[src/rtl/alu_multicycle.sv]
// Registered ALU with iterative unsigned MUL/DIVU/REMU behind a start/busy/done handshake.
// Optional macro ALU_MULH_EN adds MULHU (0101) and widens the product path to 2*WIDTH bits.
module alu_multicycle #(
  parameter int WIDTH = 32
) (
  input  logic             clk,
  input  logic             reset,
  input  logic             start,
  input  logic [WIDTH-1:0] A_in,
  input  logic [WIDTH-1:0] B_in,
  input  logic [3:0]       ALU_ctrl,
  output logic             busy,
  output logic             done,
  output logic [WIDTH-1:0] ALU_out,
  output logic             carry_out,
  output logic             zero,
  output logic             overflow
);

  localparam int CW = $clog2(WIDTH) + 1;
`ifdef ALU_MULH_EN
  localparam int PW = 2 * WIDTH;
`else
  localparam int PW = WIDTH;
`endif

  localparam logic [3:0] OP_AND  = 4'b0000;
  localparam logic [3:0] OP_OR   = 4'b0001;
  localparam logic [3:0] OP_ADD  = 4'b0010;
  localparam logic [3:0] OP_MUL  = 4'b0011;
  localparam logic [3:0] OP_MULH = 4'b0101;
  localparam logic [3:0] OP_SUB  = 4'b0110;
  localparam logic [3:0] OP_SLT  = 4'b0111;
  localparam logic [3:0] OP_DIVU = 4'b1000;
  localparam logic [3:0] OP_REMU = 4'b1001;
  localparam logic [3:0] OP_NOR  = 4'b1100;
  localparam logic [3:0] OP_EQ   = 4'b1111;

  typedef enum logic { IDLE, ITER } state_t;
  typedef enum logic [1:0] { K_MUL, K_MULH, K_DIV, K_REM } kind_t;

  state_t           state_q;
  kind_t            kind_q, kind_d;
  logic [CW-1:0]    cnt_q;
  logic             busy_q, done_q, carry_q, ovf_q, zero_q;
  logic [WIDTH-1:0] out_q;

  logic [PW-1:0]    mcand_q, prod_q, prod_d;
  logic [WIDTH-1:0] mplier_q;
  logic [WIDTH-1:0] rem_q, quo_q, div_q, rem_d, quo_d;

  logic             iter_req;
  logic [WIDTH-1:0] sc_res;
  logic             sc_c, sc_v;
  logic [WIDTH:0]   add_w, sub_w;
  logic [WIDTH-1:0] iter_res;

  // Single-cycle datapath works straight off the inputs on the accept edge.
  always_comb begin
    add_w    = {1'b0, A_in} + {1'b0, B_in};
    sub_w    = {1'b0, A_in} + {1'b0, ~B_in} + {{WIDTH{1'b0}}, 1'b1};
    sc_res   = '0;
    sc_c     = 1'b0;
    sc_v     = 1'b0;
    iter_req = 1'b0;
    kind_d   = K_MUL;
    case (ALU_ctrl)
      OP_AND:  sc_res = A_in & B_in;
      OP_OR:   sc_res = A_in | B_in;
      OP_NOR:  sc_res = ~(A_in | B_in);
      OP_SUB: begin
        sc_res = sub_w[WIDTH-1:0];
        sc_c   = sub_w[WIDTH];
        sc_v   = (A_in[WIDTH-1] != B_in[WIDTH-1]) && (sub_w[WIDTH-1] != A_in[WIDTH-1]);
      end
      OP_SLT:  sc_res = {{(WIDTH-1){1'b0}}, ($signed(A_in) < $signed(B_in))};
      OP_EQ:   sc_res = {{(WIDTH-1){1'b0}}, (A_in == B_in)};
      OP_MUL:  begin iter_req = 1'b1; kind_d = K_MUL; end
`ifdef ALU_MULH_EN
      OP_MULH: begin iter_req = 1'b1; kind_d = K_MULH; end
`endif
      OP_DIVU: begin iter_req = 1'b1; kind_d = K_DIV; end
      OP_REMU: begin iter_req = 1'b1; kind_d = K_REM; end
      default: begin
        sc_res = add_w[WIDTH-1:0];
        sc_c   = add_w[WIDTH];
        sc_v   = (A_in[WIDTH-1] == B_in[WIDTH-1]) && (add_w[WIDTH-1] != A_in[WIDTH-1]);
      end
    endcase
  end

  // One shift-add step and one restoring-division step per cycle; divide by zero
  // naturally yields an all-ones quotient and a remainder equal to A.
  logic [WIDTH:0] shifted, trial;
  logic           ge;
  always_comb begin
    prod_d  = prod_q + (mplier_q[0] ? mcand_q : '0);
    shifted = {rem_q, quo_q[WIDTH-1]};
    ge      = shifted >= {1'b0, div_q};
    trial   = shifted - {1'b0, div_q};
    rem_d   = ge ? trial[WIDTH-1:0] : shifted[WIDTH-1:0];
    quo_d   = {quo_q[WIDTH-2:0], ge};
    case (kind_q)
      K_MUL:   iter_res = prod_d[WIDTH-1:0];
      K_MULH:  iter_res = prod_d[PW-1:PW-WIDTH];
      K_DIV:   iter_res = quo_d;
      default: iter_res = rem_d;
    endcase
  end

  always_ff @(posedge clk) begin
    if (reset) begin
      state_q  <= IDLE;
      kind_q   <= K_MUL;
      cnt_q    <= '0;
      busy_q   <= 1'b0;
      done_q   <= 1'b0;
      out_q    <= '0;
      carry_q  <= 1'b0;
      ovf_q    <= 1'b0;
      zero_q   <= 1'b1;
      mcand_q  <= '0;
      prod_q   <= '0;
      mplier_q <= '0;
      rem_q    <= '0;
      quo_q    <= '0;
      div_q    <= '0;
    end else begin
      done_q <= 1'b0;
      case (state_q)
        IDLE: begin
          if (start) begin
            if (iter_req) begin
              state_q  <= ITER;
              busy_q   <= 1'b1;
              kind_q   <= kind_d;
              cnt_q    <= '0;
              mcand_q  <= PW'(A_in);
              mplier_q <= B_in;
              prod_q   <= '0;
              rem_q    <= '0;
              quo_q    <= A_in;
              div_q    <= B_in;
            end else begin
              out_q   <= sc_res;
              carry_q <= sc_c;
              ovf_q   <= sc_v;
              zero_q  <= ~|sc_res;
              done_q  <= 1'b1;
            end
          end
        end
        ITER: begin
          mcand_q  <= mcand_q << 1;
          mplier_q <= mplier_q >> 1;
          prod_q   <= prod_d;
          rem_q    <= rem_d;
          quo_q    <= quo_d;
          cnt_q    <= cnt_q + 1'b1;
          if (cnt_q == CW'(WIDTH - 1)) begin
            state_q <= IDLE;
            busy_q  <= 1'b0;
            done_q  <= 1'b1;
            out_q   <= iter_res;
            carry_q <= 1'b0;
            ovf_q   <= 1'b0;
            zero_q  <= ~|iter_res;
          end
        end
        default: state_q <= IDLE;
      endcase
    end
  end

  assign busy      = busy_q;
  assign done      = done_q;
  assign ALU_out   = out_q;
  assign carry_out = carry_q;
  assign zero      = zero_q;
  assign overflow  = ovf_q;

endmodule

[config.mk]
export PLATFORM = asap7
export DESIGN_NAME = alu_multicycle
export DESIGN_NICKNAME = d
export VERILOG_FILES = /design/src/rtl/alu_multicycle.sv
export SDC_FILE = /design/constraint.sdc
export NUM_CORES = 1
export LEC_CHECK = 0
export ABC_CLOCK_PERIOD_IN_PS = 760
export BUFFER_PORTS_ARGS = -buffer_cell BUFx2_ASAP7_75t_R
export CAP_MARGIN = 20
export CORE_MARGIN = 1
export CORE_UTILIZATION = 64
export CORNER = BC
export CTS_BUF_LIST = BUFx8_ASAP7_75t_R
export DETAILED_ROUTE_END_ITERATION = 8
export GPL_ROUTABILITY_DRIVEN = 0
export GPL_TIMING_DRIVEN = 0
export PLACE_DENSITY = 0.87
export SETUP_SLACK_MARGIN = 50.0
export SYNTH_ARGS = -nofsm -noshare
export SYNTH_HDL_FRONTEND = slang
export SYNTH_SLANG_ARGS = --single-unit
[constraint.sdc]
# times in ps, capacitances in fF
create_clock -name clk -period 760 [get_ports clk]
set_input_delay 76 -clock clk [delete_from_list [all_inputs] [get_ports clk]]
set_output_delay 76 -clock clk [all_outputs]
set_load 3 [all_outputs]
[asap7_excerpts/config.mk]
# Excerpt of asap7/config.mk
# A value set with ?= is a default, which the design's own settings replace.
export DONT_USE_CELLS          = *x1p*_ASAP7* *xp*_ASAP7*
export DONT_USE_CELLS          += SDF* ICG*
export PLACE_DENSITY ?= 0.60
export MIN_ROUTING_LAYER       ?= M2
export MIN_CLK_ROUTING_LAYER   ?= M4
export MAX_ROUTING_LAYER       ?= M7
[asap7_excerpts/tech.lef]
# Excerpt of asap7/lef/asap7_tech_1x_201209.lef
LAYER M2
  TYPE ROUTING ;
  DIRECTION HORIZONTAL ;
  WIDTH 0.018 ;
  PITCH 0.045 0.036 ;
END M2
LAYER M3
  TYPE ROUTING ;
  DIRECTION VERTICAL ;
  PITCH 0.036 ;
  WIDTH 0.018 ;
END M3
LAYER M4
  TYPE ROUTING ;
  DIRECTION HORIZONTAL ;
  PITCH 0.048 ;
  WIDTH 0.024 ;
END M4
LAYER M5
  TYPE ROUTING ;
  DIRECTION VERTICAL ;
  PITCH 0.048 ;
  WIDTH 0.024 ;
END M5
LAYER M6
  TYPE ROUTING ;
  DIRECTION HORIZONTAL ;
  PITCH 0.064 ;
  WIDTH 0.032 ;
END M6
LAYER M7
  TYPE ROUTING ;
  DIRECTION VERTICAL ;
  PITCH 0.064 ;
  WIDTH 0.032 ;
  TYPE ROUTING ;
  DIRECTION VERTICAL ;
END M7
# Excerpt of asap7/lef/asap7sc7p5t_28_R_1x_220121a.lef
SITE asap7sc7p5t
  CLASS CORE ;
  SIZE 0.054 BY 0.270 ;
END asap7sc7p5t
[asap7_excerpts/setRC.tcl]
# Excerpt of asap7/setRC.tcl
# kohm/um and fF/um, for estimates until the routed wires are extracted.
set_layer_rc -layer M2 -resistance 4.62311E-02 -capacitance 1.84542E-01
set_layer_rc -layer M3 -resistance 3.63251E-02 -capacitance 1.53955E-01
set_layer_rc -layer M4 -resistance 2.03083E-02 -capacitance 1.89434E-01
set_layer_rc -layer M5 -resistance 1.93005E-02 -capacitance 1.71593E-01
set_layer_rc -layer M6 -resistance 1.18619E-02 -capacitance 1.76146E-01
set_layer_rc -layer M7 -resistance 1.25311E-02 -capacitance 1.47030E-01
set_wire_rc -signal -resistance 3.23151E-02 -capacitance 1.73323E-01
set_wire_rc -clock -resistance 5.13971E-02 -capacitance 1.44549E-01
[asap7_excerpts/cells.lib]
/* Excerpt of the cell library that the flow read, with its values unchanged. It holds, for a
   selection of cell families, the type with the most total area after synthesis of the first run.
   Some cells of the worst setup path after layout of the first run are included. Delay tables are
   given for some arcs of that path, cut to the rows and columns near its slews and loads. Of an
   arc's conditions, only those that set its delay on the path are kept. Units and nominal
   conditions, the same in each file, are given once. Everything else is left out. */
/* asap7/lib/NLDM/asap7sc7p5t_AO_RVT_FF_nldm_211120.lib.gz */
library (asap7sc7p5t_AO_RVT_FF_nldm_211120) {
  delay_model : table_lookup;
  capacitive_load_unit (1,ff);
  leakage_power_unit : "1pW";
  time_unit : "1ps";
  voltage_unit : "1V";
  nom_temperature : 0;
  nom_voltage : 0.77;
  operating_conditions (PVT_0P77V_0C) {
    process : 1;
    temperature : 0;
    voltage : 0.77;
  }
  lu_table_template (delay_template_7x7_x1) {
    variable_1 : input_net_transition;
    variable_2 : total_output_net_capacitance;
  }
  cell (AO21x1_ASAP7_75t_R) {
    area : 0.08748;
    pin (Y) {
      direction : output;
      function : "(A1 * A2) + (B)";
      timing () {
        related_pin : "A1";
        timing_sense : positive_unate;
        timing_type : combinational;
        cell_fall (delay_template_7x7_x1) {
          index_1 ("10, 20");
          index_2 ("0.72, 1.44, 2.88");
          values ( \
            "15.7496, 17.9323, 21.7202", \
            "18.6259, 20.8265, 24.6215" \
          );
        }
      }
    }
    pin (A1) {
      direction : input;
      capacitance : 0.620008;
    }
    pin (A2) {
      direction : input;
      capacitance : 0.634173;
    }
    pin (B) {
      direction : input;
      capacitance : 0.634463;
    }
  }
}
/* asap7/lib/NLDM/asap7sc7p5t_INVBUF_RVT_FF_nldm_220122.lib.gz */
library (asap7sc7p5t_INVBUF_RVT_FF_nldm_211120) {
  lu_table_template (delay_template_7x7_x1) {
    variable_1 : input_net_transition;
    variable_2 : total_output_net_capacitance;
  }
  cell (BUFx6f_ASAP7_75t_R) {
    area : 0.1458;
    pin (Y) {
      direction : output;
      function : "A";
      timing () {
        related_pin : "A";
        timing_sense : positive_unate;
        timing_type : combinational;
        cell_fall (delay_template_7x7_x1) {
          index_1 ("20, 40, 80");
          index_2 ("11.52, 23.04, 46.08");
          values ( \
            "20.795, 25.6444, 34.9128", \
            "25.426, 30.38, 39.6808", \
            "31.9833, 37.1106, 46.4456" \
          );
        }
      }
    }
    pin (A) {
      direction : input;
      capacitance : 1.33316;
    }
  }
}
/* asap7/lib/NLDM/asap7sc7p5t_OA_RVT_FF_nldm_211120.lib.gz */
library (asap7sc7p5t_OA_RVT_FF_nldm_211120) {
  lu_table_template (delay_template_7x7_x1) {
    variable_1 : input_net_transition;
    variable_2 : total_output_net_capacitance;
  }
  cell (OA22x2_ASAP7_75t_R) {
    area : 0.1458;
    pin (Y) {
      direction : output;
      function : "(A1 * B1) + (A1 * B2) + (A2 * B1) + (A2 * B2)";
      timing () {
        related_pin : "A2";
        timing_sense : positive_unate;
        timing_type : combinational;
        when : "(!A1 * B1 * !B2)";
        cell_fall (delay_template_7x7_x1) {
          index_1 ("10, 20");
          index_2 ("1.44, 2.88, 5.76");
          values ( \
            "19.0235, 21.6245, 25.9125", \
            "21.9577, 24.5507, 28.8384" \
          );
        }
      }
    }
    pin (A1) {
      direction : input;
      capacitance : 0.610814;
    }
    pin (A2) {
      direction : input;
      capacitance : 0.649591;
    }
    pin (B1) {
      direction : input;
      capacitance : 0.563203;
    }
    pin (B2) {
      direction : input;
      capacitance : 0.618206;
    }
  }
}
/* asap7/lib/NLDM/asap7sc7p5t_SIMPLE_RVT_FF_nldm_211120.lib.gz */
library (asap7sc7p5t_SIMPLE_RVT_FF_nldm_250407) {
  lu_table_template (delay_template_7x7) {
    variable_1 : input_net_transition;
    variable_2 : total_output_net_capacitance;
  }
  cell (AND2x2_ASAP7_75t_R) {
    area : 0.08748;
    cell_leakage_power : 91.3895;
    leakage_power () {
      value : 91.3895;
    }
    pin (Y) {
      direction : output;
      function : "(A * B)";
    }
    pin (A) {
      direction : input;
      capacitance : 0.565527;
    }
    pin (B) {
      direction : input;
      capacitance : 0.577011;
    }
  }
  cell (AND5x1_ASAP7_75t_R) {
    area : 0.11664;
    pin (Y) {
      direction : output;
      function : "(A * B * C * D * E)";
      timing () {
        related_pin : "D";
        timing_sense : positive_unate;
        timing_type : combinational;
        cell_rise (delay_template_7x7) {
          index_1 ("10, 20");
          index_2 ("5.76, 11.52");
          values ( \
            "43.6827, 59.6158", \
            "45.0067, 60.9195" \
          );
        }
      }
    }
    pin (A) {
      direction : input;
      capacitance : 0.565781;
    }
    pin (B) {
      direction : input;
      capacitance : 0.521039;
    }
    pin (C) {
      direction : input;
      capacitance : 0.519626;
    }
    pin (D) {
      direction : input;
      capacitance : 0.519304;
    }
    pin (E) {
      direction : input;
      capacitance : 0.560405;
    }
  }
  cell (FAx1_ASAP7_75t_R) {
    area : 0.20412;
    pin (CON) {
      direction : output;
      function : "(!A * !B) + (!A * !CI) + (!B * !CI)";
      timing () {
        related_pin : "B";
        timing_sense : negative_unate;
        timing_type : combinational;
        when : "(A * !CI)";
        cell_fall (delay_template_7x7) {
          index_1 ("20, 40");
          index_2 ("2.88, 5.76");
          values ( \
            "25.5166, 37.1757", \
            "31.4497, 43.2832" \
          );
        }
      }
    }
    pin (SN) {
      direction : output;
      function : "(A * B * !CI) + (A * !B * CI) + (!A * B * CI) + (!A * !B * !CI)";
    }
    pin (A) {
      direction : input;
      capacitance : 2.04328;
    }
    pin (B) {
      direction : input;
      capacitance : 2.24198;
    }
    pin (CI) {
      direction : input;
      capacitance : 1.65129;
    }
  }
  cell (NOR2x1_ASAP7_75t_R) {
    area : 0.08748;
    cell_leakage_power : 45.8729;
    leakage_power () {
      value : 45.8729;
    }
    pin (Y) {
      direction : output;
      function : "(!A * !B)";
    }
    pin (A) {
      direction : input;
      capacitance : 1.08944;
    }
    pin (B) {
      direction : input;
      capacitance : 1.10419;
    }
  }
  cell (XNOR2x2_ASAP7_75t_R) {
    area : 0.16038;
    cell_leakage_power : 154.365;
    leakage_power () {
      value : 154.365;
    }
    pin (Y) {
      direction : output;
      function : "(A * B) + (!A * !B)";
      timing () {
        related_pin : "B";
        timing_sense : non_unate;
        timing_type : combinational;
        cell_rise (delay_template_7x7) {
          index_1 ("5, 10");
          index_2 ("1.44, 2.88, 5.76");
          values ( \
            "20.2804, 22.5535, 26.6155", \
            "21.748, 24.0141, 28.081" \
          );
        }
      }
    }
    pin (A) {
      direction : input;
      capacitance : 1.08224;
    }
    pin (B) {
      direction : input;
      capacitance : 1.01434;
    }
  }
}
/* asap7/lib/NLDM/asap7sc7p5t_SEQ_RVT_FF_nldm_220123.lib */
library (asap7sc7p5t_SEQ_RVT_FF_nldm_220123) {
  lu_table_template (delay_template_7x7) {
    variable_1 : input_net_transition;
    variable_2 : total_output_net_capacitance;
  }
  cell (DFFHQNx1_ASAP7_75t_R) {
    area : 0.2916;
    leakage_power () {
      value : 150.698;
    }
    pin (QN) {
      direction : output;
      function : "IQN";
      timing () {
        related_pin : "CLK";
        timing_sense : non_unate;
        timing_type : rising_edge;
        cell_fall (delay_template_7x7) {
          index_1 ("10, 20");
          index_2 ("2.88, 5.76, 11.52");
          values ( \
            "43.095, 51.954, 66.7169", \
            "45.8049, 54.6668, 69.46" \
          );
        }
      }
    }
    pin (CLK) {
      direction : input;
      capacitance : 0.52201;
    }
    pin (D) {
      direction : input;
      capacitance : 0.62135;
    }
    ff (IQN,IQNN) {
      clocked_on : "CLK";
      next_state : "!D";
    }
  }
}
### Yosys cells after proc, flatten, opt, wreduce, memory -nomap -nowiden

Cells that the tools add are included.

* bitwise operators: 5
* add/sub/neg operators: 6
* mux-type cells: 48
* magnitude comparators: 2
* reduce and logical (&&, ||, !) cells: 15
* eq/ne operators: 20

Operator list (number)
* 32-bit case mux with 2 select lines: 7
* 32-bit 2-to-1 mux: 11
* 32-bit case mux with 7 select lines: 1
* 32-bit by 32-bit adder with 33-bit output: 2
* 32-bit inverter: 2
* 32-bit OR reduction: 2
* 33-bit by 1-bit adder with 33-bit output (second input constant): 1
* 33-bit by 32-bit greater-or-equal comparator with 1-bit output: 1
* 32-bit adder: 1
* 32-bit AND: 1
* 32-bit == test: 1
* 32-bit < comparator: 1
* 32-bit bitwise OR: 1
* 32-bit subtractor: 1
* 1-bit 2-to-1 mux: 17
* 4-bit == test (second input constant): 4
* 1-bit case mux with 2 select lines: 8
* 6-bit 2-to-1 mux: 2
* 6-bit case mux with 2 select lines: 1
* 3-bit AND reduction: 3
* 4-bit by 3-bit == test with 1-bit output (second input constant): 2
* 8-bit OR reduction: 1
* 6-bit by 1-bit adder with 6-bit output (second input constant): 1
* 6-bit by 5-bit == test with 1-bit output (second input constant): 1
* other kinds (17): 23

* output and inout port bits: 37
* word-level logic and storage cells: 111
* register bits: 238
* bits of input ports: 71

### Depth between registers and ports, before layout

Gate-level depths: netlist of the first run.

* depth after elaboration: 9
* depth in mapped cells: 26
* mapped depth without buffers: 25

### Least setup slack after synthesis of the first run

Ideal clock, no wire load.

* kind: register to register
* from: register mplier_q[0]
* to: register zero_q, in the netlist zero
* period minus slack after synthesis: 599.6 ps
* data arrival time: 584.6 ps
* buffers on the path: 7
* stages on the path, launching flop included: 24
* path slack: 160.4 ps
* data required time: 744.9 ps
* setup time: 15.1 ps
* path through: DFFHQNx1 > BUFx6f > BUFx12f > BUFx2 > BUFx2 > BUFx2 > BUFx2 > BUFx2 > NOR2x1 > FAx1 > OA21x2 > OR3x1 > AO33x2 > AO21x1 > OA211x2 > OA22x2 > OA22x2 > OA22x2 > XNOR2x2 > AO32x1 > AND5x1 > AND5x1 > AND5x1 > OA22x2

* longest elaborated chain between the ends: 7

Ends and longest elaborated chain
* from (decl): line 49 `logic [WIDTH-1:0] mplier_q;`
* from (signal assigned): line 139 `mplier_q <= B_in;`
* from (signal assigned): line 155 `mplier_q <= mplier_q >> 1;`
* 32-bit 2-to-1 mux: line 97 `prod_d = prod_q + (mplier_q[0] ? mcand_q : '0);`
* 32-bit adder: line 97
* 32-bit case mux with 2 select lines: line 103 `case (kind_q)`
* 32-bit OR reduction: line 167 `zero_q <= ~|iter_res;`
* 1-bit zero test: line 167
* 1-bit 2-to-1 mux: line 160 `if (cnt_q == CW'(WIDTH - 1)) begin`
* 1-bit case mux with 2 select lines: line 130 `case (state_q)`
* to (signal assigned): line 148 `zero_q <= ~|sc_res;`
* to (signal assigned): line 167
* to (decl): line 45 `logic busy_q, done_q, carry_q, ovf_q, zero_q;`

Every way passes these cells. The select of a mux whose other input is x is not followed.
A chain may end at the register's enable or synchronous reset.

### Worst setup path in the final report of the first run

Same ends and word-level chain as after synthesis.

### Cells and area after synthesis of the first run, for the excerpt's cell types

Instances and area
* DFFHQNx1: number 238, area 69.401 µm²
* XNOR2x2: number 170, area 27.265 µm²
* AND2x2: number 226, area 19.770 µm²
* NOR2x1: number 208, area 18.196 µm²
* AO21x1: number 195, area 17.059 µm²
* OA22x2: number 11, area 1.604 µm²
* AND5x1: number 10, area 1.166 µm²
* FAx1: number 5, area 1.021 µm²
* BUFx6f: number 2, area 0.292 µm²
* other types (46): number 1720, area 180.180 µm²
* total: number 2785, area 335.952 µm²

### Slew, load and delay along the final worst setup path of the first run

Loads are pin plus wire capacitance. Wire resistance can move a delay away from a plain table lookup.

* kind: register to register
* clock arrival at the launching flip-flop: 67.4 ps

Arc by arc
* DFFHQNx1: pins CLK to QN, transitions rise to fall, input wire delay 0.0 ps, slew at the input 12.1 ps, fanout 5, output load 8.53 fF, cell delay 57.6 ps
* BUFx6f: pins A to Y, transitions fall to fall, input wire delay 4.2 ps, slew at the input 57.3 ps, fanout 10, output load 12.18 fF, cell delay 27.8 ps
* BUFx12f: pins A to Y, transitions fall to fall, input wire delay 1.9 ps, slew at the input 17.2 ps, fanout 10, output load 12.20 fF, cell delay 16.7 ps
* BUFx2: pins A to Y, transitions fall to fall, input wire delay 0.6 ps, slew at the input 10.9 ps, fanout 10, output load 9.83 fF, cell delay 25.5 ps
* BUFx2: pins A to Y, transitions fall to fall, input wire delay 0.8 ps, slew at the input 29.5 ps, fanout 10, output load 9.81 fF, cell delay 30.6 ps
* BUFx2: pins A to Y, transitions fall to fall, input wire delay 1.8 ps, slew at the input 30.1 ps, fanout 10, output load 11.61 fF, cell delay 32.6 ps
* BUFx2: pins A to Y, transitions fall to fall, input wire delay 2.2 ps, slew at the input 35.0 ps, fanout 10, output load 12.67 fF, cell delay 33.9 ps
* BUFx2: pins A to Y, transitions fall to fall, input wire delay 5.3 ps, slew at the input 41.1 ps, fanout 10, output load 13.14 fF, cell delay 37.5 ps
* NOR2x1: pins A to Y, transitions fall to rise, input wire delay 1.0 ps, slew at the input 38.3 ps, fanout 1, output load 2.30 fF, cell delay 17.4 ps
* FAx1: pins B to CON, transitions rise to fall, input wire delay 0.1 ps, slew at the input 24.2 ps, fanout 5, output load 4.16 fF, cell delay 31.7 ps
* OA21x2: pins A2 to Y, transitions fall to fall, input wire delay 0.6 ps, slew at the input 49.5 ps, fanout 1, output load 0.78 fF, cell delay 26.4 ps
* OR3x1: pins C to Y, transitions fall to fall, input wire delay 0.1 ps, slew at the input 7.8 ps, fanout 2, output load 1.64 fF, cell delay 23.3 ps
* AO33x2: pins A3 to Y, transitions fall to fall, input wire delay 0.2 ps, slew at the input 14.0 ps, fanout 3, output load 2.75 fF, cell delay 35.3 ps
* AO21x1: pins A1 to Y, transitions fall to fall, input wire delay 0.3 ps, slew at the input 14.7 ps, fanout 2, output load 2.26 fF, cell delay 21.3 ps
* OA211x2: pins A1 to Y, transitions fall to fall, input wire delay 0.3 ps, slew at the input 15.0 ps, fanout 3, output load 2.98 fF, cell delay 27.2 ps
* OA22x2: pins B1 to Y, transitions fall to fall, input wire delay 0.5 ps, slew at the input 15.4 ps, fanout 2, output load 2.48 fF, cell delay 22.9 ps
* OA22x2: pins A2 to Y, transitions fall to fall, input wire delay 0.4 ps, slew at the input 11.7 ps, fanout 2, output load 1.97 fF, cell delay 20.4 ps
* OA22x2: pins B1 to Y, transitions fall to fall, input wire delay 0.2 ps, slew at the input 10.7 ps, fanout 1, output load 0.96 fF, cell delay 19.3 ps
* XNOR2x2: pins B to Y, transitions fall to rise, input wire delay 0.1 ps, slew at the input 7.8 ps, fanout 2, output load 3.09 fF, cell delay 23.5 ps
* AO32x1: pins B1 to Y, transitions rise to rise, input wire delay 0.5 ps, slew at the input 14.0 ps, fanout 2, output load 2.54 fF, cell delay 25.6 ps
* AND5x1: pins A to Y, transitions rise to rise, input wire delay 0.1 ps, slew at the input 21.0 ps, fanout 1, output load 1.22 fF, cell delay 30.0 ps
* AND5x1: pins E to Y, transitions rise to rise, input wire delay 0.1 ps, slew at the input 15.3 ps, fanout 1, output load 1.01 fF, cell delay 31.3 ps
* AND5x1: pins D to Y, transitions rise to rise, input wire delay 0.1 ps, slew at the input 13.8 ps, fanout 1, output load 1.08 fF, cell delay 31.2 ps
* OA22x2: pins B2 to Y, transitions rise to rise, input wire delay 0.1 ps, slew at the input 14.1 ps, fanout 1, output load 0.79 fF, cell delay 16.9 ps

* data arrival time: 755.2 ps
* data required time: 819.8 ps
* path slack: 64.6 ps

==> tab_implementation.tex, run 1 <==
\begin{tabular}{lr}
\hline
Metric & Value \\
\hline
\multicolumn{2}{l}{\textbf{STA}} \\
\quad Final setup violation count & 0 \\
\quad Unrepaired setup endpoints after global routing & false \\
\quad Final-layout worst hold slack & 36.0 ps \\
\quad Final critical delay including setup and external delays & 695 ps \\
\quad Worst setup slack after layout & 64.6 ps \\
\quad Tcrit/Tclk final & roughly nine tenths \\
\quad Slew of the pin with the lowest slew margin & slightly above 90 ps \\
\quad Final-layout setup total negative slack & 0 ps \\
\quad Tightest slew margin relative to the limit & between 70\% and 80\% \\
\quad Final Hold Vio Count & 0 \\
\quad Final number of max-transition violations & 0 \\
\quad Maximum clock rate & 1440 MHz \\
\quad Worst clock skew & 5.76 ps \\
\multicolumn{2}{l}{\textbf{Global routing}} \\
\quad Global routing's busiest layer & M3 \\
\quad Maximum number of pins on one net before global-route repair & 16 \\
\quad Global-route M3 utilization & around 40\% \\
\quad Remaining Overflow, GRT & 0 \\
\quad First-pass GRT wire length & 14,700 um \\
\quad Global-route track usage on M2 & 38.5\% \\
\quad Overall routing resource usage & 19.1\% \\
\quad Number of global-route vias before repair & 25.5k \\
\quad M4 Resource Use GR & between 7 and 8\% \\
\multicolumn{2}{l}{\textbf{Logic synthesis}} \\
\quad Commonest register cell after synthesis & DFFHQNx1\_ASAP7\_75t\_R \\
\quad Sequential-to-total area share from yosys stat & 20.7\% \\
\quad Synth cell types & 55 \\
\quad Synth Cell Area & 336 um\^{}2 \\
\quad Yosys reg bits & 238 \\
\quad Yosys warns & 1 \\
\quad Synth top area share & 20.7\% \\
\quad Cell count after synthesis & 2,785 \\
\quad Proportion of register bits with asynchronous set or reset after synthesis & 0\% \\
\quad Post-synth top area cell & DFFHQNx1\_ASAP7\_75t\_R \\
\quad Mean Syn Cell Area & 0.121 um\^{}2 \\
\quad Number of nets produced by synthesis & roughly 2.9k \\
\quad Area contributors post-synth & DFFHQNx1\_ASAP7\_75t\_R 21\%, XNOR2x2\_ASAP7\_75t\_R 8.1\%, AND2x2\_ASAP7\_75t\_R 5.9\% \\
\multicolumn{2}{l}{\textbf{Clocking}} \\
\quad TritonCTS clock tree & done \\
\quad Buffer cell driving the clock tree root & BUFx8\_ASAP7\_75t\_R \\
\quad Hold bufs inserted after CTS & 0 \\
\quad Number of buffers created by CTS & 30 \\
\quad Deepest level of the CTS H-tree & 1 \\
\quad Number of buffers on the longest clock path & 3 \\
\quad Total setup buffers inserted after CTS & 0 \\
\quad \# clock sinks & between 200 and 250 \\
\quad Latest clock arrival within the worst-skew pair & 69 ps \\
\quad Clock transition at the register clock pins on the worst setup and hold paths after CTS & 12 ps \\
\quad Post-cts sizing count & 0 \\
\multicolumn{2}{l}{\textbf{Pwr}} \\
\quad Power density relative to cell area & between 5000 and 6000 nW/um\^{}2 \\
\quad Static power due to leakage & 243 nW \\
\quad Share of power burned in the clock network & a little over a fifth \\
\quad Combinational cell fraction of total power & 50.8\% \\
\quad Sequential share of power & 27.9\% \\
\quad Switching part of the total power & 38.2\% \\
\quad Internal Power & 1.17 mW \\
\quad Worst vdd ir & around 0.0023 V \\
\quad Total power & $\sim$1.9 mW \\
\quad P\_sw & 0.723 mW \\
\multicolumn{2}{l}{\textbf{Placement}} \\
\quad Buffers added on ports & 62 \\
\quad Dpl ws & 71.0 ps \\
\quad Detailed placer's ending HPWL & 8230 um \\
\quad Dpl cells & 3,015 \\
\quad Placed standard-cell area & 345 um\^{}2 \\
\multicolumn{2}{l}{\textbf{Setup path}} \\
\quad Slowest cell on the critical path & DFFHQNx1\_ASAP7\_75t\_R \\
\quad Max stage delay on crit path & 58 ps \\
\quad Setup CP Type & flop to flop \\
\quad Top cell family by delay on the critical path & compound AO/OA/AOI/OAI gates \\
\quad Endpoint type of the worst setup path & flop \\
\quad CP most frequent cell & BUFx2\_ASAP7\_75t\_R \\
\quad Ordered list of cells on the worst path & BUFx6f > BUFx12f > BUFx2 > BUFx2 > BUFx2 > BUFx2 > BUFx2 > NOR2x1 > FAx1 > OA21x2 > OR3x1 > AO33x2 > AO21x1 > OA211x2 > OA22x2 > OA22x2 > OA22x2 > XNOR2x2 > AO32x1 > AND5x1 > AND5x1 > AND5x1 > OA22x2 \\
\quad Total buffers and inverters traversed by the critical path & 7 \\
\quad Largest fanout on the critical path & 10 \\
\quad Data required time of the worst path & 820 ps \\
\quad Worst endpoint data arrival time & 755 ps \\
\quad Crit path launch type & flop \\
\multicolumn{2}{l}{\textbf{Cells and area}} \\
\quad Filler Cells Inserted & around 2.5k \\
\quad Layout Area Growth over Synthesis & 4.90\% \\
\quad Share of the core filled with cells & 68.0\% \\
\quad Filler-free cell count of the finished design & $\sim$3k \\
\quad Fraction of final layout cells with drive strength greater than 1 & 45.9\% \\
\quad Most frequent standard cell in the layout excluding fill and tap cells & BUFx2\_ASAP7\_75t\_R \\
\quad Final instance area & 352 um\^{}2 \\
\quad Number of nets in the layout & 2,955 \\
\quad Number of antenna diodes & 0 \\
\quad Most frequent cells in the layout & 282 x BUFx2\_ASAP7\_75t\_R, 238 x DFFHQNx1\_ASAP7\_75t\_R, 235 x INVx1\_ASAP7\_75t\_R \\
\multicolumn{2}{l}{\textbf{Floorplanning}} \\
\quad Top-level I/O count & 108 \\
\quad Rows & between 80 and 90 \\
\quad Overall die area & 621 um\^{}2 \\
\quad Width of the die & between 20 and 25 um \\
\quad Initial core utilization & 64.8\% \\
\quad Height of the chip & around 25 um \\
\quad Core area & 518 um\^{}2 \\
\multicolumn{2}{l}{\textbf{Route}} \\
\quad Drt total wl & 10,300 um \\
\quad Number of search-and-repair iterations in the first detailed-routing pass & 4 \\
\quad Initial DRC count & 1,029 \\
\quad Routed wire length per instance & 3.34 um \\
\quad Number of vias after detailed routing & 29.5k \\
\quad Final ANT Viol Nets & 0 \\
\quad Vias/cell & $\sim$9.6 \\
\quad DR DRC count & 0 \\
\multicolumn{2}{l}{\textbf{Flow run}} \\
\quad Count of maximum capacitance violations & 0 \\
\multicolumn{2}{l}{\textbf{Outcome}} \\
\quad Result of the run & completed \\
\multicolumn{2}{l}{\textbf{Worst hold path}} \\
\quad Tightest Hold Check Type & flop to flop \\
\hline
\end{tabular}
## kinds of logic (layout without fill, tap and decap cells)
| logic type | after synthesis | in the layout | share of synthesized area, % |
|---|---|---|---|
| flip-flops | 238 | 238 | 20.7 |
| XOR/XNOR | 207 | 207 | 9.89 |
| AND/OR/NAND/NOR | 908 | 908 | 24.7 |
| adder cells (fa/ha/maj) | 69 | 69 | 2.80 |
| AO/OA/AOI/OAI | 892 | 892 | 33.5 |
| buffers and inverters | 471 | 587 | 8.48 |
## worst reg2reg max path: stages (launching register included)
cell and delay (ps):
DFFHQNx1_ASAP7_75t_R 58, BUFx6f_ASAP7_75t_R 32, BUFx12f_ASAP7_75t_R 19, BUFx2_ASAP7_75t_R 26, BUFx2_ASAP7_75t_R 31, BUFx2_ASAP7_75t_R 34, BUFx2_ASAP7_75t_R 36, BUFx2_ASAP7_75t_R 43
NOR2x1_ASAP7_75t_R 18, FAx1_ASAP7_75t_R 32, OA21x2_ASAP7_75t_R 27, OR3x1_ASAP7_75t_R 23, AO33x2_ASAP7_75t_R 36, AO21x1_ASAP7_75t_R 22, OA211x2_ASAP7_75t_R 27, OA22x2_ASAP7_75t_R 23
OA22x2_ASAP7_75t_R 21, OA22x2_ASAP7_75t_R 20, XNOR2x2_ASAP7_75t_R 24, AO32x1_ASAP7_75t_R 26, AND5x1_ASAP7_75t_R 30, AND5x1_ASAP7_75t_R 31, AND5x1_ASAP7_75t_R 31, OA22x2_ASAP7_75t_R 17
## area by class of cell
class / instances / area [um^2] / area share [%]
clock inverter: 21 / 1.28 / 0.364
timing repair buffer: 62 / 4.52 / 1.28
tap: 168 / 4.90 / 1.39
multi-input combinational: 2076 / 238 / 67.5
inverter: 228 / 10.0 / 2.84
sequential: 238 / 69.4 / 19.7
buffer: 243 / 18.5 / 5.25
clock buffer: 33 / 5.77 / 1.64
## state kept, by name, indices dropped and copies added (netlist names)
name and count:
mcand_q 32, busy 1, rem_q 32, overflow 1, state_q 1, ALU_out 32
kind_q 2, zero 1, done 1, cnt_q 6, prod_q 32, div_q 32
quo_q 32, mplier_q 32, carry_out 1
## metal layers
metal / vias up / wire, um / part of all wire [%]
M1: 10249 / - / -
M2: 15567 / 2770 / 27
M3: 3202 / 5000 / 49
M4: 469 / 1870 / 18
M5: 20 / 578 / 5.6
M6: 2 / 26 / 0.25
M7: - / 8 / 0.078
## power by group through the flow
stage          combinational, mW  clock (mW)  sequential, mW
2_1_floorplan              0.799           0           0.539
3_3_place_gp               0.930           0           0.542
3_5_place_dp               0.938           0           0.543
4_1_cts                    0.941       0.396           0.528
5_1_grt                    0.977       0.412           0.529
6_report                   0.962       0.402           0.529
## synthesized netlist by cell type (81+ instances only)
master / instances
AND2x2_ASAP7_75t_R: 226
DFFHQNx1_ASAP7_75t_R: 238
OR2x2_ASAP7_75t_R: 81
OA222x2_ASAP7_75t_R: 101
AND3x1_ASAP7_75t_R: 87
OA211x2_ASAP7_75t_R: 121
NOR2x1_ASAP7_75t_R: 208
OR3x1_ASAP7_75t_R: 83
BUFx2_ASAP7_75t_R: 220
INVx1_ASAP7_75t_R: 226
NAND2x1_ASAP7_75t_R: 107
OA21x2_ASAP7_75t_R: 135
XNOR2x2_ASAP7_75t_R: 170
AO21x1_ASAP7_75t_R: 195
## path summary, 6_finish.rpt
path	from	endpoint	slack, ps	depth (start not counted)
max	mplier_q[0]$_SDFFE_PP0P_	zero$_SDFFE_PP1P_	65	23
min	ALU_out[19]$_SDFFE_PP0P_	ALU_out[19]$_SDFFE_PP0P_	36	1
max reg2reg	mplier_q[0]$_SDFFE_PP0P_	zero$_SDFFE_PP1P_	65	23
min reg2reg	ALU_out[19]$_SDFFE_PP0P_	ALU_out[19]$_SDFFE_PP0P_	36	1
No activity file was read; power rests on OpenSTA's default activity.
==> run 2, diff against run 1 <==
ABC_AREA = 1   (was default)
==> run 2 against run 1 <==
Against the previous run: cell count grew 21%; area after synthesis grew 8.7%; synthesized cell count grew 21%; clock-buffer cell count grew 1; clock power shrank 2%; largest cell class unchanged; largest power group unchanged; highest routed layer is now M6.
==> tab_implementation.tex, run 2 <==
\begin{tabular}{lr}
\hline
Metric & Value \\
\hline
\multicolumn{2}{l}{\textbf{Logic synthesis}} \\
\quad Area contributors post-synth & DFFHQNx1\_ASAP7\_75t\_R 19\%, NOR2x1\_ASAP7\_75t\_R 9.3\%, NAND2x1\_ASAP7\_75t\_R 8.9\% (was DFFHQNx1\_ASAP7\_75t\_R 21\%, XNOR2x2\_ASAP7\_75t\_R 8.1\%, AND2x2\_ASAP7\_75t\_R 5.9\%) \\
\quad Synth top area share & 19.0\% (was 20.7\%) \\
\quad Synth Cell Area & 365 um\^{}2 (was 336 um\^{}2) \\
\quad Most instantiated library cell after synthesis & INVx1\_ASAP7\_75t\_R (was DFFHQNx1\_ASAP7\_75t\_R) \\
\quad Mean Syn Cell Area & 0.108 um\^{}2 (was 0.121 um\^{}2) \\
\quad Sequential-to-total area share from yosys stat & 19.0\% (was 20.7\%) \\
\quad Commonest register cell after synthesis & DFFHQNx1\_ASAP7\_75t\_R (unchanged) \\
\quad Proportion of register bits with asynchronous set or reset after synthesis & 0\% (unchanged) \\
\quad Most common library cells after synthesis & 490 x INVx1\_ASAP7\_75t\_R, 390 x NOR2x1\_ASAP7\_75t\_R, 371 x NAND2x1\_ASAP7\_75t\_R (was 238 x DFFHQNx1\_ASAP7\_75t\_R, 226 x AND2x2\_ASAP7\_75t\_R, 226 x INVx1\_ASAP7\_75t\_R) \\
\quad Yosys reg bits & 238 (unchanged) \\
\quad Cell count after synthesis & 3,376 (was 2,785) \\
\quad Synth cell types & 42 (was 55) \\
\quad Number of nets produced by synthesis & 3,452 (was 2,861) \\
\quad Post-synth top area cell & DFFHQNx1\_ASAP7\_75t\_R (unchanged) \\
\quad Yosys warns & 1 (unchanged) \\
\multicolumn{2}{l}{\textbf{Setup path}} \\
\quad Endpoint type of the worst setup path & flop (unchanged) \\
\quad Slowest cell on the critical path & FAx1\_ASAP7\_75t\_R (was DFFHQNx1\_ASAP7\_75t\_R) \\
\quad Ordered list of cells on the worst path & BUFx2 > NOR2x1 > NOR2x1 > INVx1 > NAND2x1 > NOR3x1 > OAI21x1 > NAND2x1 > AOI21x1 > INVx1 > AO21x1 > FAx1 > AND3x1 > AOI211x1 > NAND2x1 > AOI21x1 > OAI21x1 > NOR2x1 > NAND3x1 > NOR3x1 > NAND3x1 > NOR3x1 > AOI21x1 > AOI21x1 (was BUFx6f > BUFx12f > BUFx2 > BUFx2 > BUFx2 > BUFx2 > BUFx2 > NOR2x1 > FAx1 > OA21x2 > OR3x1 > AO33x2 > AO21x1 > OA211x2 > OA22x2 > OA22x2 > OA22x2 > XNOR2x2 > AO32x1 > AND5x1 > AND5x1 > AND5x1 > OA22x2) \\
\quad Max stage delay on crit path & 31 ps (was 58 ps) \\
\quad Worst endpoint data arrival time & 487 ps (was 755 ps) \\
\quad Total buffers and inverters traversed by the critical path & 3 (was 7) \\
\quad Crit path launch type & input port (was flop) \\
\quad CP most frequent cell & AOI21x1\_ASAP7\_75t\_R (was BUFx2\_ASAP7\_75t\_R) \\
\quad Data required time of the worst path & 824 ps (was 820 ps) \\
\quad Top cell family by delay on the critical path & simple AND/OR/NAND/NOR gates (was compound AO/OA/AOI/OAI gates) \\
\quad Largest fanout on the critical path & 7 (was 10) \\
\quad Setup CP Type & input port to flop (was flop to flop) \\
\multicolumn{2}{l}{\textbf{Floorplanning}} \\
\quad Overall die area & 670 um\^{}2 (was 621 um\^{}2) \\
\quad Core area & 566 um\^{}2 (was 518 um\^{}2) \\
\quad Top-level I/O count & 108 (unchanged) \\
\quad Height of the chip & 25.9 um (was 24.9 um) \\
\quad Initial core utilization & 64.6\% (was 64.8\%) \\
\quad Rows & 88 (was 84) \\
\quad Width of the die & 25.9 um (was 24.9 um) \\
\multicolumn{2}{l}{\textbf{Route}} \\
\quad Final ANT Viol Nets & 0 (unchanged) \\
\quad Number of vias after detailed routing & 30.1k (was 29.5k) \\
\quad Drt total wl & 10,100 um (was 10,300 um) \\
\quad Routed wire length per instance & 2.73 um (was 3.34 um) \\
\quad DR DRC count & 0 (unchanged) \\
\quad Number of search-and-repair iterations in the first detailed-routing pass & 5 (was 4) \\
\quad Vias/cell & 8.12 (was 9.62) \\
\quad Initial DRC count & 502 (was 1,029) \\
\multicolumn{2}{l}{\textbf{Global routing}} \\
\quad Maximum number of pins on one net before global-route repair & 14 (was 16) \\
\quad Number of global-route vias before repair & 26.1k (was 25.5k) \\
\quad Remaining Overflow, GRT & 0 (unchanged) \\
\quad Overall routing resource usage & 17.7\% (was 19.1\%) \\
\quad First-pass GRT wire length & 14,600 um (was 14,700 um) \\
\multicolumn{2}{l}{\textbf{Placement}} \\
\quad Detailed placer's ending HPWL & 8570 um (was 8230 um) \\
\quad Buffers added on ports & 104 (was 62) \\
\quad Placed standard-cell area & 378 um\^{}2 (was 345 um\^{}2) \\
\quad Dpl cells & 3,656 (was 3,015) \\
\multicolumn{2}{l}{\textbf{Pwr}} \\
\quad Internal Power & 1.73 mW (was 1.17 mW) \\
\quad Switching part of the total power & 52.6\% (was 38.2\%) \\
\quad Static power due to leakage & 269 nW (was 243 nW) \\
\quad Power density relative to cell area & 9500 nW/um\^{}2 (was 5370 nW/um\^{}2) \\
\quad Sequential share of power & 15.6\% (was 27.9\%) \\
\quad Share of power burned in the clock network & 10.8\% (was 21.2\%) \\
\quad P\_sw & 1.92 mW (was 0.723 mW) \\
\quad Combinational cell fraction of total power & 73.6\% (was 50.8\%) \\
\quad Worst vdd ir & 0.00917 V (was 0.00232 V) \\
\multicolumn{2}{l}{\textbf{STA}} \\
\quad Unrepaired setup endpoints after global routing & false (unchanged) \\
\quad Maximum clock rate & 2360 MHz (was 1440 MHz) \\
\quad Worst clock skew & 4.89 ps (was 5.76 ps) \\
\quad Tightest slew margin relative to the limit & 74.5\% (was 71.3\%) \\
\quad Final critical delay including setup and external delays & 424 ps (was 695 ps) \\
\quad Tcrit/Tclk final & 55.8\% (was 91.5\%) \\
\quad Final number of max-transition violations & 0 (unchanged) \\
\quad Final-layout setup total negative slack & 0 ps (unchanged) \\
\quad Final setup violation count & 0 (unchanged) \\
\quad Slew of the pin with the lowest slew margin & 81.7 ps (was 91.9 ps) \\
\quad Final Hold Vio Count & 0 (unchanged) \\
\multicolumn{2}{l}{\textbf{Clocking}} \\
\quad Deepest level of the CTS H-tree & 1 (unchanged) \\
\quad Buffer cell driving the clock tree root & BUFx8\_ASAP7\_75t\_R (unchanged) \\
\quad Number of buffers created by CTS & 29 (was 30) \\
\quad \# clock sinks & 238 (unchanged) \\
\quad Clock transition at the register clock pins on the worst setup and hold paths after CTS & 12 ps (about the same) \\
\quad Number of buffers on the longest clock path & 3 (unchanged) \\
\quad Hold bufs inserted after CTS & 0 (unchanged) \\
\quad Post-cts sizing count & 0 (unchanged) \\
\quad TritonCTS clock tree & done (unchanged) \\
\quad Total setup buffers inserted after CTS & 0 (unchanged) \\
\quad Latest clock arrival within the worst-skew pair & 67 ps (was 69 ps) \\
\multicolumn{2}{l}{\textbf{Outcome}} \\
\quad Result of the run & completed (unchanged) \\
\multicolumn{2}{l}{\textbf{Worst hold path}} \\
\quad Tightest Hold Check Type & input port to flop (was flop to flop) \\
\multicolumn{2}{l}{\textbf{Cells and area}} \\
\quad Number of nets in the layout & 3,587 (was 2,955) \\
\quad Final instance area & 385 um\^{}2 (was 352 um\^{}2) \\
\quad Number of antenna diodes & 0 (unchanged) \\
\quad Most frequent standard cell in the layout excluding fill and tap cells & INVx1\_ASAP7\_75t\_R (was BUFx2\_ASAP7\_75t\_R) \\
\quad Fraction of final layout cells with drive strength greater than 1 & 26.8\% (was 45.9\%) \\
\quad Filler-free cell count of the finished design & 3,706 (was 3,069) \\
\quad Layout Area Growth over Synthesis & 5.36\% (was 4.90\%) \\
\quad Most frequent cells in the layout & 498 x INVx1\_ASAP7\_75t\_R, 390 x NOR2x1\_ASAP7\_75t\_R, 371 x NAND2x1\_ASAP7\_75t\_R (was 282 x BUFx2\_ASAP7\_75t\_R, 238 x DFFHQNx1\_ASAP7\_75t\_R, 235 x INVx1\_ASAP7\_75t\_R) \\
\multicolumn{2}{l}{\textbf{Flow run}} \\
\quad Count of maximum capacitance violations & 0 (unchanged) \\
\hline
\end{tabular}
[run 2: cell count changes after synthesis, sizes merged, moves of 61 or more]
| cell | before | now |
|---|---|---|
| AO21 | 195 | 282 |
| AO221 | 76 | 15 |
| AOI21 | 46 | 277 |
| BUF | 243 | 124 |
| INV | 228 | 495 |
| NAND2 | 108 | 392 |
| NOR2 | 209 | 406 |
| OA211 | 121 | 6 |
| OA222 | 101 | 0 |
| OAI21 | 37 | 228 |
| OR3 | 83 | 5 |
| XNOR2 | 173 | 43 |
| XOR2 | 34 | 143 |
[run 2: final cells by class]
type,count,area [um^2]
Buffer,124,9.89
Clock buffer,34,5.95
Clock inverter,16,0.904
Fill cell,3026,181
Inverter,495,21.7
Multi-Input combinational cell,2519,264
Sequential cell,238,69.4
Tap cell,176,5.13
Timing Repair Buffer,104,7.58
[run 2: layer usage]
metal	track usage [%]	part of all wire [%]	wire (um)
M2	39.3	31	3080
M3	36.9	48	4900
M4	5.48	17	1720
M5	3.97	3.6	362
M6	0.242	0.40	40
M7	0.0167	0	0
[run 2: worst reg2reg max path: stages, from the launching register on]
cell and delay [ps]:
DFFHQNx1_ASAP7_75t_R 37, BUFx4f_ASAP7_75t_R 20, BUFx2_ASAP7_75t_R 32, OR3x1_ASAP7_75t_R 37, INVx1_ASAP7_75t_R 22, FAx1_ASAP7_75t_R 24
INVx1_ASAP7_75t_R 21, NAND3x1_ASAP7_75t_R 11, OAI21x1_ASAP7_75t_R 24, INVx1_ASAP7_75t_R 13, OAI21x1_ASAP7_75t_R 21, NAND2x1_ASAP7_75t_R 16
NAND3x1_ASAP7_75t_R 17, NAND2x1_ASAP7_75t_R 15, OAI21x1_ASAP7_75t_R 14, NOR2x1_ASAP7_75t_R 16, NAND2x1_ASAP7_75t_R 15, NOR2x1_ASAP7_75t_R 10
NAND2x1_ASAP7_75t_R 11, NOR3x1_ASAP7_75t_R 11, NAND2x1_ASAP7_75t_R 12, AOI21x1_ASAP7_75t_R 8
[run 2: metrics by stage]
step                      power, mW  util, %  hold slack, ps  setup WS (ps)
final                          3.65     68.0            31.8            336
after floorplan                2.88        -            34.0            351
after CTS                      3.62     68.0            29.2            342
after detailed placement       3.24     66.8            36.1            266
after global placement         3.21     66.8            36.5            268
after global routing           3.74     68.0            29.8            326
[run 2: worst paths after layout]
path / startpoint / to / slack [ps] / depth (start not counted)
setup / recovery: B_in[3] / zero$_SDFFE_PP1P_ / 336 / 24
hold / removal: reset / rem_q[23]$_SDFFE_PP0P_ / 32 / 2
setup reg to reg: mplier_q[0]$_SDFFE_PP0P_ / zero$_SDFFE_PP1P_ / 352 / 21
hold reg to reg: ALU_out[19]$_SDFFE_PP0P_ / ALU_out[19]$_SDFFE_PP0P_ / 37 / 1
[run 2: power groups by stage]
stage	clock network (mW)	registers [mW]	logic [mW]
after floorplan	0	0.580	2.30
after global placement	0	0.583	2.63
after detailed placement	0	0.584	2.65
after CTS	0.391	0.569	2.66
after global routing	0.407	0.571	2.76
final	0.394	0.569	2.69
[run 2: cell families (layout without fill, tap and decap cells)]
kind of cell / Yosys count / after routing / share of synthesized area (%)
AO/OA/AOI/OAI: 1045 / 1045 / 31.5
XOR/XNOR: 186 / 186 / 8.17
adder cells (fa/ha/maj): 10 / 10 / 0.459
buffers and inverters: 619 / 773 / 8.66
flip-flops: 238 / 238 / 19.0
AND/OR/NAND/NOR: 1278 / 1278 / 32.2
==> run 3, diff against run 2 <==
ABC_CLOCK_PERIOD_IN_PS = 390   (was 760)
clock period = 390 ps   (was 760 ps; I/O delays follow)
==> run 3 against run 2 <==
Against the previous run: clock skew decreased by 0.99 ps; clock power is 100% higher; cell count is 2.7% higher; utilization grew 2.4 points; non-clock buffer count grew 98; sequential power rose by 93%; final area rose by 3.6%; critical endpoint unchanged.
==> tab_implementation.tex, run 3 (same netlist as run 2, synthesis figures left out) <==
\begin{tabular}{lr}
\hline
Metric & Value \\
\hline
\multicolumn{2}{l}{\textbf{Route}} \\
\quad M3 layer wire length in the routed design & 5000 um (was 4900 um) \\
\quad Vias/cell & 8.19 (was 8.12) \\
\quad Drt total wl & 10,500 um (was 10,100 um) \\
\quad Number of search-and-repair iterations in the first detailed-routing pass & 4 (was 5) \\
\quad Initial DRC count & 703 (was 502) \\
\quad Number of vias after detailed routing & 31.1k (was 30.1k) \\
\quad Routed wire length per instance & 2.75 um (was 2.73 um) \\
\quad M2 WL & 3100 um (was 3080 um) \\
\quad Final ANT Viol Nets & 0 (unchanged) \\
\quad Total M4 wirelength after detailed routing & 1830 um (was 1720 um) \\
\quad DR DRC count & 0 (unchanged) \\
\multicolumn{2}{l}{\textbf{STA}} \\
\quad Final setup violation count & 0 (unchanged) \\
\quad Final number of max-transition violations & 0 (unchanged) \\
\quad Tcrit/Tclk final & roughly nine tenths \\
\quad Final Hold Vio Count & 0 (unchanged) \\
\quad Final critical delay including setup and external delays & 351 ps \\
\quad Unrepaired setup endpoints after global routing & true (was false) \\
\quad Slew of the pin with the lowest slew margin & 74.8 ps (was 81.7 ps) \\
\quad Maximum clock rate & roughly 2800 MHz \\
\quad Tightest slew margin relative to the limit & 76.6\% (was 74.5\%) \\
\quad Worst clock skew & 3.90 ps (was 4.89 ps) \\
\multicolumn{2}{l}{\textbf{Clocking}} \\
\quad Latest clock arrival within the worst-skew pair & 66 ps (was 67 ps) \\
\quad Number of buffers created by CTS & 28 (was 29) \\
\quad Deepest level of the CTS H-tree & 1 (unchanged) \\
\quad Buffer cell driving the clock tree root & BUFx8\_ASAP7\_75t\_R (unchanged) \\
\quad Number of buffers on the longest clock path & 3 (unchanged) \\
\quad \# clock sinks & 238 (unchanged) \\
\quad TritonCTS clock tree & done (unchanged) \\
\quad Clock transition at the register clock pins on the worst setup and hold paths after CTS & 13 ps (was 12 ps) \\
\multicolumn{2}{l}{\textbf{Floorplanning}} \\
\quad Rows & 88 (unchanged) \\
\quad Initial core utilization & 64.6\% (unchanged) \\
\quad Core area & 566 um\^{}2 (unchanged) \\
\quad Height of the chip & 25.9 um (unchanged) \\
\quad Top-level I/O count & 108 (unchanged) \\
\quad Overall die area & 670 um\^{}2 (unchanged) \\
\quad Width of the die & 25.9 um (unchanged) \\
\multicolumn{2}{l}{\textbf{Flow run}} \\
\quad Count of maximum capacitance violations & 0 (unchanged) \\
\multicolumn{2}{l}{\textbf{Cells and area}} \\
\quad Layout Area Growth over Synthesis & 9.15\% (was 5.36\%) \\
\quad Most frequent cells in the layout & 490 x INVx1\_ASAP7\_75t\_R, 358 x NAND2x1\_ASAP7\_75t\_R, 348 x NOR2x1\_ASAP7\_75t\_R (was 498 x INVx1\_ASAP7\_75t\_R, 390 x NOR2x1\_ASAP7\_75t\_R, 371 x NAND2x1\_ASAP7\_75t\_R) \\
\quad Most frequent standard cell in the layout excluding fill and tap cells & INVx1\_ASAP7\_75t\_R (unchanged) \\
\quad Number of antenna diodes & 0 (unchanged) \\
\quad Share of the core filled with cells & 70.5\% (was 68.0\%) \\
\quad Filler Cells Inserted & 2,849 (was 3,026) \\
\quad Fraction of final layout cells with drive strength greater than 1 & 31.3\% (was 26.8\%) \\
\quad Number of nets in the layout & 3,684 (was 3,587) \\
\quad Filler-free cell count of the finished design & 3,805 (was 3,706) \\
\multicolumn{2}{l}{\textbf{Setup path}} \\
\quad Max stage delay on crit path & 39 ps (was 31 ps) \\
\quad Reg-to-reg setup timing slack & 39 ps (was 352 ps) \\
\quad Crit path launch type & flop (was input port) \\
\quad R2r startpoint & mplier\_q[0]\$\_SDFFE\_PP0P\_ (unchanged) \\
\quad Largest fanout on the critical path & 8 (was 7) \\
\quad Endpoint type of the worst setup path & flop (unchanged) \\
\quad Data required time of the worst path & 452 ps (was 824 ps) \\
\quad CP most frequent cell & NAND2x1\_ASAP7\_75t\_R (was AOI21x1\_ASAP7\_75t\_R) \\
\quad Logic depth of the worst register-to-register path & 21 (unchanged) \\
\quad Worst setup path end & zero\$\_SDFFE\_PP1P\_ (unchanged) \\
\quad Setup CP Type & flop to flop (was input port to flop) \\
\quad Worst setup path startpoint & mplier\_q[0]\$\_SDFFE\_PP0P\_ (was B\_in[3]) \\
\quad Ordered list of cells on the worst path & BUFx6f > BUFx12f > NOR2x2 > FAx1 > INVx1 > NAND3x1 > OAI21x1 > INVx1 > OAI21x1 > NAND2x1 > INVx2 > OAI21x1 > NAND2x1 > OAI21x1 > NOR2x1 > NAND2x1 > NOR2x1 > NAND2x1 > NOR3x1 > NAND2x1 > AOI21x1 (was BUFx2 > NOR2x1 > NOR2x1 > INVx1 > NAND2x1 > NOR3x1 > OAI21x1 > NAND2x1 > AOI21x1 > INVx1 > AO21x1 > FAx1 > AND3x1 > AOI211x1 > NAND2x1 > AOI21x1 > OAI21x1 > NOR2x1 > NAND3x1 > NOR3x1 > NAND3x1 > NOR3x1 > AOI21x1 > AOI21x1) \\
\quad Slowest cell on the critical path & DFFHQNx1\_ASAP7\_75t\_R (was FAx1\_ASAP7\_75t\_R) \\
\quad Worst endpoint data arrival time & 414 ps (was 487 ps) \\
\quad End of the worst register-to-register path & zero\$\_SDFFE\_PP1P\_ (unchanged) \\
\multicolumn{2}{l}{\textbf{Placement}} \\
\quad Detailed placer's ending HPWL & 8530 um (was 8570 um) \\
\quad Buffers added on ports & 104 (unchanged) \\
\quad Dpl cells & 3,656 (unchanged) \\
\multicolumn{2}{l}{\textbf{Pwr}} \\
\quad Worst vdd ir & 0.0212 V (was 0.00917 V) \\
\quad Power density relative to cell area & 19,000 nW/um\^{}2 (was 9500 nW/um\^{}2) \\
\quad Static power due to leakage & 286 nW (was 269 nW) \\
\multicolumn{2}{l}{\textbf{Global routing}} \\
\quad Remaining Overflow, GRT & 0 (unchanged) \\
\quad Number of global-route vias before repair & 27.0k (was 26.1k) \\
\quad First-pass GRT wire length & 15,100 um (was 14,600 um) \\
\quad Maximum number of pins on one net before global-route repair & 14 (unchanged) \\
\quad Overall routing resource usage & 18.2\% (was 17.7\%) \\
\multicolumn{2}{l}{\textbf{Outcome}} \\
\quad Result of the run & completed (unchanged) \\
\multicolumn{2}{l}{\textbf{Worst hold path}} \\
\quad Tightest Hold Check Type & input port to flop (unchanged) \\
\hline
\end{tabular}
==> run 3: area by class of cell <==
type | instances | area [um^2] | area share (%)
repair buffers | 202 | 16.3 | 4.10
flip-flops and latches | 238 | 69.7 | 17.5
multi-input cells | 2519 | 268 | 67.2
clock buffers | 37 | 6.47 | 1.62
well taps | 176 | 5.13 | 1.29
clock inverters | 14 | 0.802 | 0.201
inverters | 495 | 21.9 | 5.49
plain buffers | 124 | 10.6 | 2.65
==> run 3: per-layer routing <==
| layer | global-route usage [%] | vias up | share of wire [%] |
|---|---|---|---|
| M1 | - | 11400 | - |
| M2 | 39.8 | 16438 | 30 |
| M3 | 37.4 | 2889 | 48 |
| M4 | 5.86 | 390 | 17 |
| M5 | 5.57 | 28 | 5.0 |
| M6 | 0 | 0 | 0.25 |
| M7 | 0 | - | 0 |
==> run 3: worst max-delay path: cells and delay by family, from the launching register on <==
kind / cells / cell delay (ps)
flip-flops: 1 / 39
buffers and inverters: 5 / 72
AND/OR/NAND/NOR: 10 / 137
AO/OA/AOI/OAI: 5 / 64
adder cells (fa/ha/maj): 1 / 22
==> run 3: report_power, final <==
part / internal (mW) / switching (mW)
combinational: 2.20 / 3.45
sequential: 1.04 / 0.0602
clock: 0.437 / 0.361
==> run 3: worst min-delay path by stage <==
stage                             start                  endpoint  slack (ps)  depth (start not counted)
5_1_grt                         A_in[0]   mcand_q[0]$_SDFFE_PP0P_           3                          3
2_1_floorplan  ALU_out[12]$_SDFFE_PP0P_  ALU_out[12]$_SDFFE_PP0P_          34                          1
6_report                        A_in[0]   mcand_q[0]$_SDFFE_PP0P_           5                          3
3_3_place_gp   ALU_out[12]$_SDFFE_PP0P_  ALU_out[12]$_SDFFE_PP0P_          35                          1
4_1_cts                         A_in[0]   mcand_q[0]$_SDFFE_PP0P_           2                          3
3_5_place_dp   ALU_out[12]$_SDFFE_PP0P_  ALU_out[12]$_SDFFE_PP0P_          36                          1
==> run 3: repair_timing <==
item	CTS	global route
setup buffers	67	29
resized for setup	68	22
cloned	0	1
hold buffers	1	0
endpoints found under the setup margin	30	7
hold endpoints to repair	6	0
pin swaps	52	41
==> run 3: through the flow <==
step / total power [mW] / hold slack (ps) / TNS (ps) / instance area [um^2] / worst slack, ps
after floorplan: 5.62 / 34.0 / 0 / 366 / 33.8
after global placement: 6.30 / 35.3 / -36.6 / 379 / -36.6
after detailed placement: 6.34 / 35.5 / -38.0 / 379 / -38.0
after CTS: 7.38 / 1.63 / 0 / 395 / 47.9
after global routing: 7.72 / 3.45 / 0 / 399 / 31.4
final: 7.56 / 5.06 / 0 / 399 / 38.7
